## src/rtl/cpu_run_ctrl.sv

```systemverilog
// Run/pause/single-step sequencer for the cpu pipeline plus regfile debug read-port arbiter.
// Latency: raw PAUSE/STEP edge to state change is 2 sync + DEBOUNCE_CYCLES + 1 cycles.
// Backpressure: none; the debug requester holds request until it is done, and grant follows the state.
module cpu_run_ctrl #(
  parameter int DEBOUNCE_CYCLES = 16,
  parameter int STEP_CYCLES     = 1,
  parameter int CNT_W           = 16
) (
  input  logic             CLK,
  input  logic             RST_N,
  input  logic             PAUSE,
  input  logic             STEP,
  input  logic             cpuin_regfile_request,
  input  logic [3:0]       cpuin_regfile_ra,
  output logic             cpuout_regfile_grant,
  output logic             rf_dbg_sel,
  output logic [3:0]       rf_dbg_ra,
  output logic             pipe_advance,
  output logic [1:0]       ctrl_state,
  output logic [CNT_W-1:0] cycle_count
);

  localparam int DB_W = $clog2(DEBOUNCE_CYCLES + 1);
  localparam int SC_W = $clog2(STEP_CYCLES + 1);
  localparam logic [DB_W-1:0] DB_LAST   = DB_W'(DEBOUNCE_CYCLES - 1);
  localparam logic [SC_W-1:0] STEP_LOAD = SC_W'(STEP_CYCLES);
  localparam logic [SC_W-1:0] STEP_ONE  = SC_W'(1);

  typedef enum logic [1:0] {
    S_RUN   = 2'd0,
    S_HALT  = 2'd1,
    S_STEP  = 2'd2,
    S_DEBUG = 2'd3
  } state_t;

  state_t          state;
  state_t          state_nxt;
  logic [1:0]      pause_sync;
  logic [1:0]      step_sync;
  logic            pause_f;
  logic            step_f;
  logic            step_f_q;
  logic            step_evt;
  logic [DB_W-1:0] pause_db_cnt;
  logic [DB_W-1:0] step_db_cnt;
  logic [SC_W-1:0] step_cnt;

  // Two-flop synchronisers for the raw board inputs
  always_ff @(posedge CLK) begin
    if (!RST_N) begin
      pause_sync <= 2'b00;
      step_sync  <= 2'b00;
    end else begin
      pause_sync <= {pause_sync[0], PAUSE};
      step_sync  <= {step_sync[0], STEP};
    end
  end

  // PAUSE debouncer: flip only after DEBOUNCE_CYCLES consecutive disagreeing cycles
  always_ff @(posedge CLK) begin
    if (!RST_N) begin
      pause_f      <= 1'b0;
      pause_db_cnt <= '0;
    end else if (pause_sync[1] != pause_f) begin
      if (pause_db_cnt == DB_LAST) begin
        pause_f      <= pause_sync[1];
        pause_db_cnt <= '0;
      end else begin
        pause_db_cnt <= pause_db_cnt + DB_W'(1);
      end
    end else begin
      pause_db_cnt <= '0;
    end
  end

  // STEP debouncer plus delayed copy for rising-edge detection
  always_ff @(posedge CLK) begin
    if (!RST_N) begin
      step_f      <= 1'b0;
      step_f_q    <= 1'b0;
      step_db_cnt <= '0;
    end else begin
      step_f_q <= step_f;
      if (step_sync[1] != step_f) begin
        if (step_db_cnt == DB_LAST) begin
          step_f      <= step_sync[1];
          step_db_cnt <= '0;
        end else begin
          step_db_cnt <= step_db_cnt + DB_W'(1);
        end
      end else begin
        step_db_cnt <= '0;
      end
    end
  end

  assign step_evt = step_f & ~step_f_q;

  // State register
  always_ff @(posedge CLK) begin
    if (!RST_N) begin
      state <= S_RUN;
    end else begin
      state <= state_nxt;
    end
  end

  // Next-state: HALT prefers resume over step over debug; STEP edges outside HALT are dropped
  always_comb begin
    state_nxt = state;
    case (state)
      S_RUN:   if (pause_f) state_nxt = S_HALT;
      S_HALT: begin
        if (!pause_f)                   state_nxt = S_RUN;
        else if (step_evt)              state_nxt = S_STEP;
        else if (cpuin_regfile_request) state_nxt = S_DEBUG;
      end
      S_STEP:  if (step_cnt == STEP_ONE) state_nxt = S_HALT;
      S_DEBUG: if (!cpuin_regfile_request) state_nxt = S_HALT;
      default: state_nxt = S_RUN;
    endcase
  end

  // Outputs: advance and grant are held low combinationally while reset is asserted
  always_comb begin
    pipe_advance         = RST_N && ((state == S_RUN) || (state == S_STEP));
    cpuout_regfile_grant = RST_N && (state == S_DEBUG);
    rf_dbg_sel           = cpuout_regfile_grant;
    ctrl_state           = state;
  end

  // Remaining advance cycles of the current single step
  always_ff @(posedge CLK) begin
    if (!RST_N) begin
      step_cnt <= '0;
    end else if (state == S_HALT && state_nxt == S_STEP) begin
      step_cnt <= STEP_LOAD;
    end else if (state == S_STEP) begin
      step_cnt <= step_cnt - STEP_ONE;
    end
  end

  // Debug address: captured on entry so it is valid with the first granted cycle, then tracked
  always_ff @(posedge CLK) begin
    if (!RST_N) begin
      rf_dbg_ra <= 4'd0;
    end else if (state == S_DEBUG || state_nxt == S_DEBUG) begin
      rf_dbg_ra <= cpuin_regfile_ra;
    end
  end

  // Advance-cycle counter, free-running modulo 2^CNT_W
  always_ff @(posedge CLK) begin
    if (!RST_N) begin
      cycle_count <= '0;
    end else if (pipe_advance) begin
      cycle_count <= cycle_count + CNT_W'(1);
    end
  end

endmodule

```

## config.mk

```make
export PLATFORM = asap7
export DESIGN_NAME = cpu_run_ctrl
export DESIGN_NICKNAME = d
export VERILOG_FILES = /design/src/rtl/cpu_run_ctrl.sv
export SDC_FILE = /design/constraint.sdc
export NUM_CORES = 1
export LEC_CHECK = 0
export BUFFER_PORTS_ARGS = -buffer_cell BUFx4_ASAP7_75t_R
export CAP_MARGIN = 10
export CORE_ASPECT_RATIO = 1.25
export CORE_UTILIZATION = 60
export CORNER = BC
export DETAILED_ROUTE_END_ITERATION = 10
export GPL_ROUTABILITY_DRIVEN = 0
export PLACE_DENSITY_LB_ADDON = 0.15
export SYNTH_ARGS = -nofsm -noshare
export SYNTH_HDL_FRONTEND = slang
export SYNTH_SLANG_ARGS = --single-unit
```

## constraint.sdc

```tcl
# times in ps, capacitances in fF
create_clock -name CLK -period 424 [get_ports CLK]
set_clock_uncertainty 5 [all_clocks]
set_input_delay 42.4 -clock CLK [delete_from_list [all_inputs] [get_ports CLK]]
set_output_delay 42.4 -clock CLK [all_outputs]
set_load 2 [all_outputs]
```

# Word level (Yosys, flattened, before mapping)
# Cells that the tools add are included.
[word_totals]
word_cells = 49
register_bits = 40
out_inout_bits = 25
in_bits = 9
[classes]
addsub = 4
eq_ne = 9
n_reduce_logical = 11
mux = 9
bitwise_logic = 5
[ops]
columns = ["op", "n"]
rows = [
  ["$add A16 B1 Y16 const B", 1],
  ["$mux W2", 6],
  ["$add A5 B1 Y5 const B", 2],
  ["$eq A5 B4 Y1 const B", 2],
  ["$eq A2 B2 Y1 const B", 4],
  ["$pmux W2 S4", 1],
  ["$reduce_or A3 Y1", 2],
  ["$not A1 Y1", 4],
  ["$reduce_and A2 Y1", 2],
  ["$logic_and A1 B1 Y1", 3],
  ["$eq A2 B1 Y1 const B", 1],
  ["$logic_not A2 Y1", 1],
  ["$logic_or A1 B1 Y1", 2],
  ["$mux W1", 2],
  ["$ne A1 B1 Y1", 2],
  ["$reduce_bool A2 Y1", 1],
  ["$and A1 B1 Y1", 1],
  ["$sub A1 B1 Y1 const B", 1],
]

# Logic depth before layout (Yosys ltp)
# Gate-level depths: netlist (run 1).
[logic_depth]
ltp_word = 8
depth_mapped = 6
ltp_nobuf = 4

# Worst setup path before layout (run 1)
# No wires, ideal clock.
[synth_path]
path_kind = "reg-to-reg"
startpoint = "register cycle_count[0]"
endpoint = "register cycle_count[10]"
required_ps = 403.8
setup_time_ps = 15.2
stages_incl_launch_ff = 6
period_less_slack_ps = 173.0
slack_ps = 251.0
n_path_buf = 1
t_arrival_ps = 152.8
cell_sequence = "DFFHQNx1 > INVx2 > AND4x1 > BUFx3 > AND5x2 > OA211x2"
[synth_via]
elab_chain_cells = 1
[synth_rtl]
columns = ["item", "line", "text"]
rows = [
  ["start, declared", "20", "output logic [CNT_W-1:0] cycle_count"],
  ["start signal, assigned", "157", "cycle_count <= cycle_count + CNT_W'(1);"],
  ["$add A16 B1 Y16", "157", ""],
]
# No other way between the ends.
# A chain may end at the register's enable or synchronous reset.

# Worst setup path in the final report (run 1)
[layout_path]
startpoint = "register state[0] (netlist: ctrl_state[0])"
endpoint = "output rf_dbg_sel"
[layout_via]
elab_chain_cells = 2
[layout_rtl]
columns = ["item", "line", "text"]
rows = [
  ["start, declared", "36", "state_t state;"],
  ["start signal, assigned", "104", "state <= state_nxt;"],
  ["$eq A2 B2 Y1", "127", "cpuout_regfile_grant = RST_N && (state == S_DEBUG);"],
  ["$logic_and A1 B1 Y1", "127", ""],
  ["end, declared", "16", "output logic rf_dbg_sel,"],
]
# No other way between the ends.

==> results of run 1 <==
-- stage by stage --
step | hold slack (ps) | utilization
3_3_place_gp | 27.8 | 0.702
5_1_grt | 10.8 | 0.726
2_1_floorplan | 27.6 | -
4_1_cts | 12.5 | 0.726
3_5_place_dp | 28.3 | 0.702
6_report | 13.3 | 0.726
-- registers in the layout, summed over array words and instances, names as in the netlist --
signal,count
step_cnt,1
step_f_q,1
step_f,1
pause_db_cnt,5
step_sync,2
ctrl_state,2
rf_dbg_ra,4
step_db_cnt,5
pause_f,1
pause_sync,2
cycle_count,16
-- per-layer routing --
| layer | vias to the layer above | global-route usage | routed length (um) |
|---|---|---|---|
| M5 | 0 | 0.0239 | 21 |
| M3 | 103 | 0.168 | 234 |
| M4 | 26 | 0.0278 | 38 |
| M2 | 958 | 0.159 | 175 |
| M7 | - | 0 | 0 |
| M6 | 0 | 0 | 0 |
| M1 | 744 | - | - |
-- power by group --
part / internal [W] / total, W / switching (W)
combinational: 0.00000799 / 0.0000145 / 0.00000649
sequential: 0.000143 / 0.000145 / 0.00000180
clock: 0.0000646 / 0.000114 / 0.0000495
total: 0.000216 / 0.000273 / 0.0000578
-- synth_stat cells --
cell type | n | share of area
AND5x2 | 1 | 0.010
OR2x2 | 4 | 0.012
AND5x1 | 2 | 0.0083
XOR2x2 | 4 | 0.023
BUFx6f | 2 | 0.010
OA211x2 | 5 | 0.021
AO21x2 | 1 | 0.0036
OR5x1 | 4 | 0.017
NAND2x1 | 2 | 0.0062
DFFHQNx1 | 40 | 0.42
INVx6 | 1 | 0.0042
AO211x2 | 5 | 0.042
AND3x2 | 1 | 0.0036
BUFx2 | 7 | 0.018
OAI21x1 | 4 | 0.017
AO31x2 | 5 | 0.042
INVx3 | 1 | 0.0026
AO21x1 | 5 | 0.016
OA31x2 | 1 | 0.0078
AOI211x1 | 2 | 0.012
INVx1 | 21 | 0.033
XNOR2x2 | 4 | 0.023
OR3x1 | 9 | 0.028
OA21x2 | 5 | 0.018
NOR2x1 | 7 | 0.022
NOR3x1 | 1 | 0.0057
OR4x1 | 7 | 0.025
AND2x2 | 17 | 0.053
INVx2 | 6 | 0.012
BUFx3 | 2 | 0.0062
AOI21x1 | 3 | 0.012
AND3x1 | 20 | 0.062
AND4x1 | 2 | 0.0073
-- layout make-up --
type | instances | area share
multi-input cells | 121 | 0.421
flip-flops and latches | 40 | 0.351
repair buffers | 33 | 0.101
well taps | 56 | 0.0492
inverters | 29 | 0.0439
clock buffers | 7 | 0.0312
clock inverters | 1 | 0.00220
-- worst max-delay path by stage --
| stage | startpoint | endpoint | slack (ps) | cells past startpoint |
|---|---|---|---|---|
| 6_report | ctrl_state[0] | rf_dbg_sel | 197 | 3 |
| 5_1_grt | ctrl_state[0] | rf_dbg_sel | 189 | 3 |
| 4_1_cts | ctrl_state[0] | rf_dbg_sel | 196 | 3 |
| 3_5_place_dp | RST_N | cycle_count[10] | 212 | 4 |
| 3_3_place_gp | RST_N | cycle_count[10] | 215 | 4 |
| 2_1_floorplan | cycle_count[0] | cycle_count[10] | 251 | 5 |
-- cells by family (layout without fill, tap and decap cells) --
family          count (synthesis)  count (layout)
buf+inv                        40              70
simple gates                   77              77
compound gates                 36              36
xor+xnor                        8               8
flops                          40              40
-- worst max-delay path: cells and delay by family, from the launching register on --
kind                   cells  cell delay (ps)
buffers and inverters      2               42
flip-flops                 1               75
AND/OR/NAND/NOR            1               23
-- layout by cell type (no fill, tap or decap), types with 2 or more instances in the layout --
| cell type | netlist | final |
|---|---|---|
| AND2x2 | 17 | 17 |
| AND3x1 | 20 | 20 |
| AND4x1 | 2 | 2 |
| AND5x1 | 2 | 2 |
| AO211x2 | 5 | 5 |
| AO21x1 | 5 | 5 |
| AO31x2 | 5 | 5 |
| AOI211x1 | 2 | 2 |
| AOI21x1 | 3 | 3 |
| BUFx2 | 7 | 5 |
| BUFx4 | 0 | 33 |
| DFFHQNx1 | 40 | 40 |
| INVx1 | 21 | 21 |
| INVx2 | 6 | 6 |
| INVx3 | 1 | 2 |
| NAND2x1 | 2 | 2 |
| NOR2x1 | 7 | 7 |
| OA211x2 | 5 | 5 |
| OA21x2 | 5 | 5 |
| OAI21x1 | 4 | 4 |
| OR2x2 | 4 | 4 |
| OR3x1 | 9 | 9 |
| OR4x1 | 7 | 7 |
| OR5x1 | 4 | 4 |
| XNOR2x2 | 4 | 4 |
| XOR2x2 | 4 | 4 |
==> results.toml, run 1 <==
[pwr]
p_leak_nw = 20.9
vdd_drop_max_mv = 3.14
p_total_w = 0.000273
power_density_mw_per_mm2 = 8230

[logic_synthesis]
syn_avg_cell_area_sq_um = 0.140
syn_area_sq_um = 28.1
ys_warn_count = 1
synth-adder-area-share = 0
synth-seq-cells = 40
synth_nets = 210
synth_compound_area_frac = 0.191
synth_seq_area_share = 0.416
yosys.area_share.xor_xnor = 0.0457
synth.distinct_cells = 33
synth_comb_area_leader = "simple AND/OR/NAND/NOR gates"
yosys.area_share.simple = 0.261
synthCells = 201

[clock_tree]
cts_resized = 0
clk_latency_ps = 40
cts_tree = "built"
hold_buffers = 0
max-clock-path-buffers = 2
cts-root-buf = "BUFx2"
cts_max_level = 2
cts_setup_buffers = 0
cts_sinks = 40
path_clk_slew_ps = 27
numCtsBuffers = 5

[cells_and_area]
multi_input_area_sq_um = 14.0
stdcell_count = 287
nNetsFinal = 239
drive_above_1_share = 0.442
area_growth_pct = 18.3
seq_area_sq_um = 11.7
fillers = 221
antenna_cells = 0
final_cell_area_sq_um = 33.2

[route]
detail-route-antenna-nets = 0
first_pass_iters = 4
finalWirelength_um = 469
dr.first_iter.drc_count = 27
avgRoutedWirePerCell_um = 1.63
drc = 0
viasPerCell = 6.38
vias = 1831

[min_path]
min_from = "STEP"
hp-class = "in -> reg"
min_to = "step_sync[0]"
min_path_cells = 2

[grt]
first_global_vias = 1785
grt_max_degree = 36
grt-ovfl-total = 0
grt_use_total = 0.0782
grt_pass1_wl_um = 785

[timing]
finalSetupTns_ps = 0
rsz0062_at_grt = "no"
timing.fmax_mhz = 4400
fin_ws_ps = 197
worst_slew_pin_slew_ps = 90.1
setup_viol = 0
finalCritPeriodShare = 0.536
finalCriticalPeriod_ps = 227
slew_headroom = 0.718
maxSlewViolCount = 0
hold_violations = 0

[critical_path]
crit_path_start_kind = "register"
r2r_setup_slack_ps = 217
critPathMaxFanout = 13
reg2reg_to = "cycle_count[15]"
reg2reg_depth = 4
slowest_delay_ps = 75
slowest_stage = "DFFHQNx1"
critPathKind = "reg -> out"
worstPathCellList = "INVx3 -> AND3x1 -> BUFx4"
required_ps = 377
critPathCaptureType = "output pin"
r2r_start = "ctrl_state[0]"
crit_arrival_ps = 180

[floorplanning]
io_pins = 34
rows = 28
start_util = 0.614
chipHeight_um = 9.65
dieArea_sq_um = 78.3
core_sq_um = 45.7
fp.dieW_um = 8.12

[placement]
dp_hpwl_um = 359
port-buffer-count = 33
placed_cell_area_sq_um = 32.1
dp_cells = 279
place_ws_ps = 212

[outcome]
status = "completed"

[job]
drv_cap = 0
Note: power is estimated with default switching activity, not from simulation.
==> run 2: changes to the inputs <==
--- a/config.mk
+++ b/config.mk
@@ -5,10 +5,11 @@
 export SDC_FILE = /design/constraint.sdc
 export NUM_CORES = 1
 export LEC_CHECK = 0
+export ABC_AREA = 1
 export BUFFER_PORTS_ARGS = -buffer_cell BUFx4_ASAP7_75t_R
 export CAP_MARGIN = 10
 export CORE_ASPECT_RATIO = 1.25
-export CORE_UTILIZATION = 60
+export CORE_UTILIZATION = 56
 export CORNER = BC
 export DETAILED_ROUTE_END_ITERATION = 10
 export GPL_ROUTABILITY_DRIVEN = 0
==> constraint.sdc (replaced) <==
# times in ps, capacitances in fF
create_clock -name CLK -period 230 [get_ports CLK]
set_clock_uncertainty 5 [all_clocks]
set_input_delay 23 -clock CLK [delete_from_list [all_inputs] [get_ports CLK]]
set_output_delay 23 -clock CLK [all_outputs]
set_load 2 [all_outputs]
==> run 2 against run 1 <==
  * Final cell count increased by 6.6%
  * Flip-flop and latch count unchanged
  * Core utilization decreased by 3.0 points
  * Sequential share of layout area increased by 1.2 points
  * Clock-buffer cell count increased by 1
  * Highest routed layer unchanged
==> results.toml, run 2 <==
[outcome]
status = "completed"

[timing]
worst_slew_pin_slew_ps = 72.7
maxSlewViolCount = 0
slew_headroom = 0.773
fin_ws_ps = 43.5
setup_viol = 0
finalCriticalPeriod_ps = 186
finalCritPeriodShare = 0.811
finalSetupTns_ps = 0
rsz0062_at_grt = "no"
timing.fmax_mhz = 5360
hold_violations = 0

[grt]
first_global_vias = 1602
grt_use_total = 0.0615
grt_pass1_wl_um = 621
grt-ovfl-total = 0
grt_max_degree = 25

[cells_and_area]
largest_reg_flops = 16
largestRegisters = "cycle_count: 16 flops, pause_db_cnt: 5 flops, step_db_cnt: 5 flops"
layout_commonest_cell = "INVx1"
stdcell_count = 306
drive_above_1_share = 0.348
top_register = "cycle_count"
nNetsFinal = 258
area_growth_pct = 21.6
final_cell_area_sq_um = 32.1
layout_common_cells = "INVx1 (42), DFFHQNx1 (40), BUFx4 (33)"
antenna_cells = 0

[pwr]
power_density_mw_per_mm2 = 13300
vdd_drop_max_mv = 3.44
p_leak_nw = 20.1
p_total_w = 0.000428

[logic_synthesis]
syn_avg_cell_area_sq_um = 0.128
synth_ff_type = "DFFHQNx1"
yosysMostFrequentCell = "INVx1"
synthCells = 207
async_flop_share = 0
yosysTopAreaCellShare = 0.442
syn_area_sq_um = 26.4
ys_warn_count = 1
synth.top_cells.by_count = "INVx1 (42), DFFHQNx1 (40), NOR2x1 (23), OA21x2 (16), AND3x1 (15)"
synth-seq-cells = 40
netlist.top_cell.by_area = "DFFHQNx1"
synth.distinct_cells = 25
synth_seq_area_share = 0.442
synth_nets = 216
synth_area_leaders = "DFFHQNx1 (44%), NOR2x1 (7.6%), INVx1 (7.0%)"

[route]
dr.first_iter.drc_count = 25
wl_m3_um = 175
vias = 1661
wl_m4_um = 21
m2_length_um = 148
detail-route-antenna-nets = 0
finalWirelength_um = 366
first_pass_iters = 4
avgRoutedWirePerCell_um = 1.20
viasPerCell = 5.43
drc = 0

[clock_tree]
numCtsBuffers = 5
path_clk_slew_ps = 25
hold_buffers = 6
cts_tree = "built"
cts-root-buf = "BUFx2"
cts_max_level = 2
max-clock-path-buffers = 2
cts_sinks = 40
cts_resized = 0
cts_setup_buffers = 0
clk_latency_ps = 39

[floorplanning]
io_pins = 34
start_util = 0.572
rows = 28
dieArea_sq_um = 78.8
fp.dieW_um = 8.14
chipHeight_um = 9.68
core_sq_um = 46.1

[critical_path]
critPathKind = "reg -> reg"
critPathCaptureType = "register"
r2r_setup_slack_ps = 44
slowest_delay_ps = 53
slowest_stage = "DFFHQNx1"
crit_path_start_kind = "register"
r2r_start = "ctrl_state[0]"
worstPathCellList = "AND2x4 -> NAND2x2 -> NOR3x2 -> AND3x4 -> NAND2x2 -> NAND2x2 -> NOR2x2"
critPathMaxFanout = 7
required_ps = 257
cp_common_cell = "NAND2x2"
crit_arrival_ps = 214
reg2reg_depth = 7
reg2reg_to = "cycle_count[11]"
path_buf_inv = 0
critical_path.top_delay_family = "simple AND/OR/NAND/NOR gates"

[min_path]
min_path_cells = 4
min_from = "cpuin_regfile_ra[2]"
min_to = "rf_dbg_ra[2]"
hp-class = "in -> reg"

[job]
drv_cap = 0

[placement]
placed_cell_area_sq_um = 31.1
dp_cells = 292
dp_hpwl_um = 282
port-buffer-count = 33
place_ws_ps = 40.2
[run 2: cell count changes in the layout (fill, tap and decap cells not counted), sizes merged, moves of 6 or more]
cell,before,now
AND2,17,9
BUF,40,48
INV,30,43
NAND2,2,16
NOR2,7,24
OA21,5,16
OAI21,4,10
OR3,9,2
OR4,7,0
[run 2: power by group]
part	internal (W)	switching, W
Sequential	0.000263	0.00000243
Combinational	0.0000151	0.0000127
Clock	0.0000508	0.0000832
Total	0.000329	0.0000984
[run 2: metrics by stage]
step / hold WS, ps / utilization
finish: 4.96 / 0.696
CTS: 3.60 / 0.696
detailed placement: 28.1 / 0.673
floorplan: 18.2 / -
global route: 2.87 / 0.696
global placement: 28.2 / 0.673
[run 2: per-layer routing]
layer	vias to the layer above	share of wire	global-route usage
M1	731	-	-
M2	850	0.40	0.121
M3	56	0.48	0.122
M4	24	0.057	0.0297
M5	0	0.052	0.0294
M6	0	0	0
M7	-	0	0
[run 2: worst max path at each step]
stage / end / slack, ps / cells after the start / startpoint
floorplan: cycle_count[11] / 46 / 7 / ctrl_state[0]
global placement: cycle_count[11] / 42 / 7 / ctrl_state[0]
detailed placement: cycle_count[11] / 40 / 7 / ctrl_state[0]
CTS: cycle_count[11] / 41 / 7 / ctrl_state[0]
global route: cycle_count[11] / 38 / 7 / ctrl_state[0]
finish: cycle_count[11] / 44 / 7 / ctrl_state[0]
[run 2: cell type report]
| type | instances | area (sq um) |
|---|---|---|
| timing repair buffer | 40 | 3.89 |
| tap | 56 | 1.63 |
| sequential | 40 | 11.7 |
| fill | 260 | 14.0 |
| clock buffer | 8 | 0.627 |
| inverter | 43 | 1.90 |
| multi-input combinational | 119 | 12.4 |
[run 2: kinds of logic (layout without fill, tap and decap cells)]
group	count (synthesis)	after routing	share of synthesized area
AND/OR/NAND/NOR	73	73	0.279
buffers and inverters	48	91	0.0883
AO/OA/AOI/OAI	46	46	0.191
flip-flops	40	40	0.442
[run 2: tightest hold or removal path, delay by kind of cell]
kind | cells | cell delay (ps)
AO/OA/AOI/OAI | 1 | 6
buffers and inverters | 2 | 28
AND/OR/NAND/NOR | 1 | 6
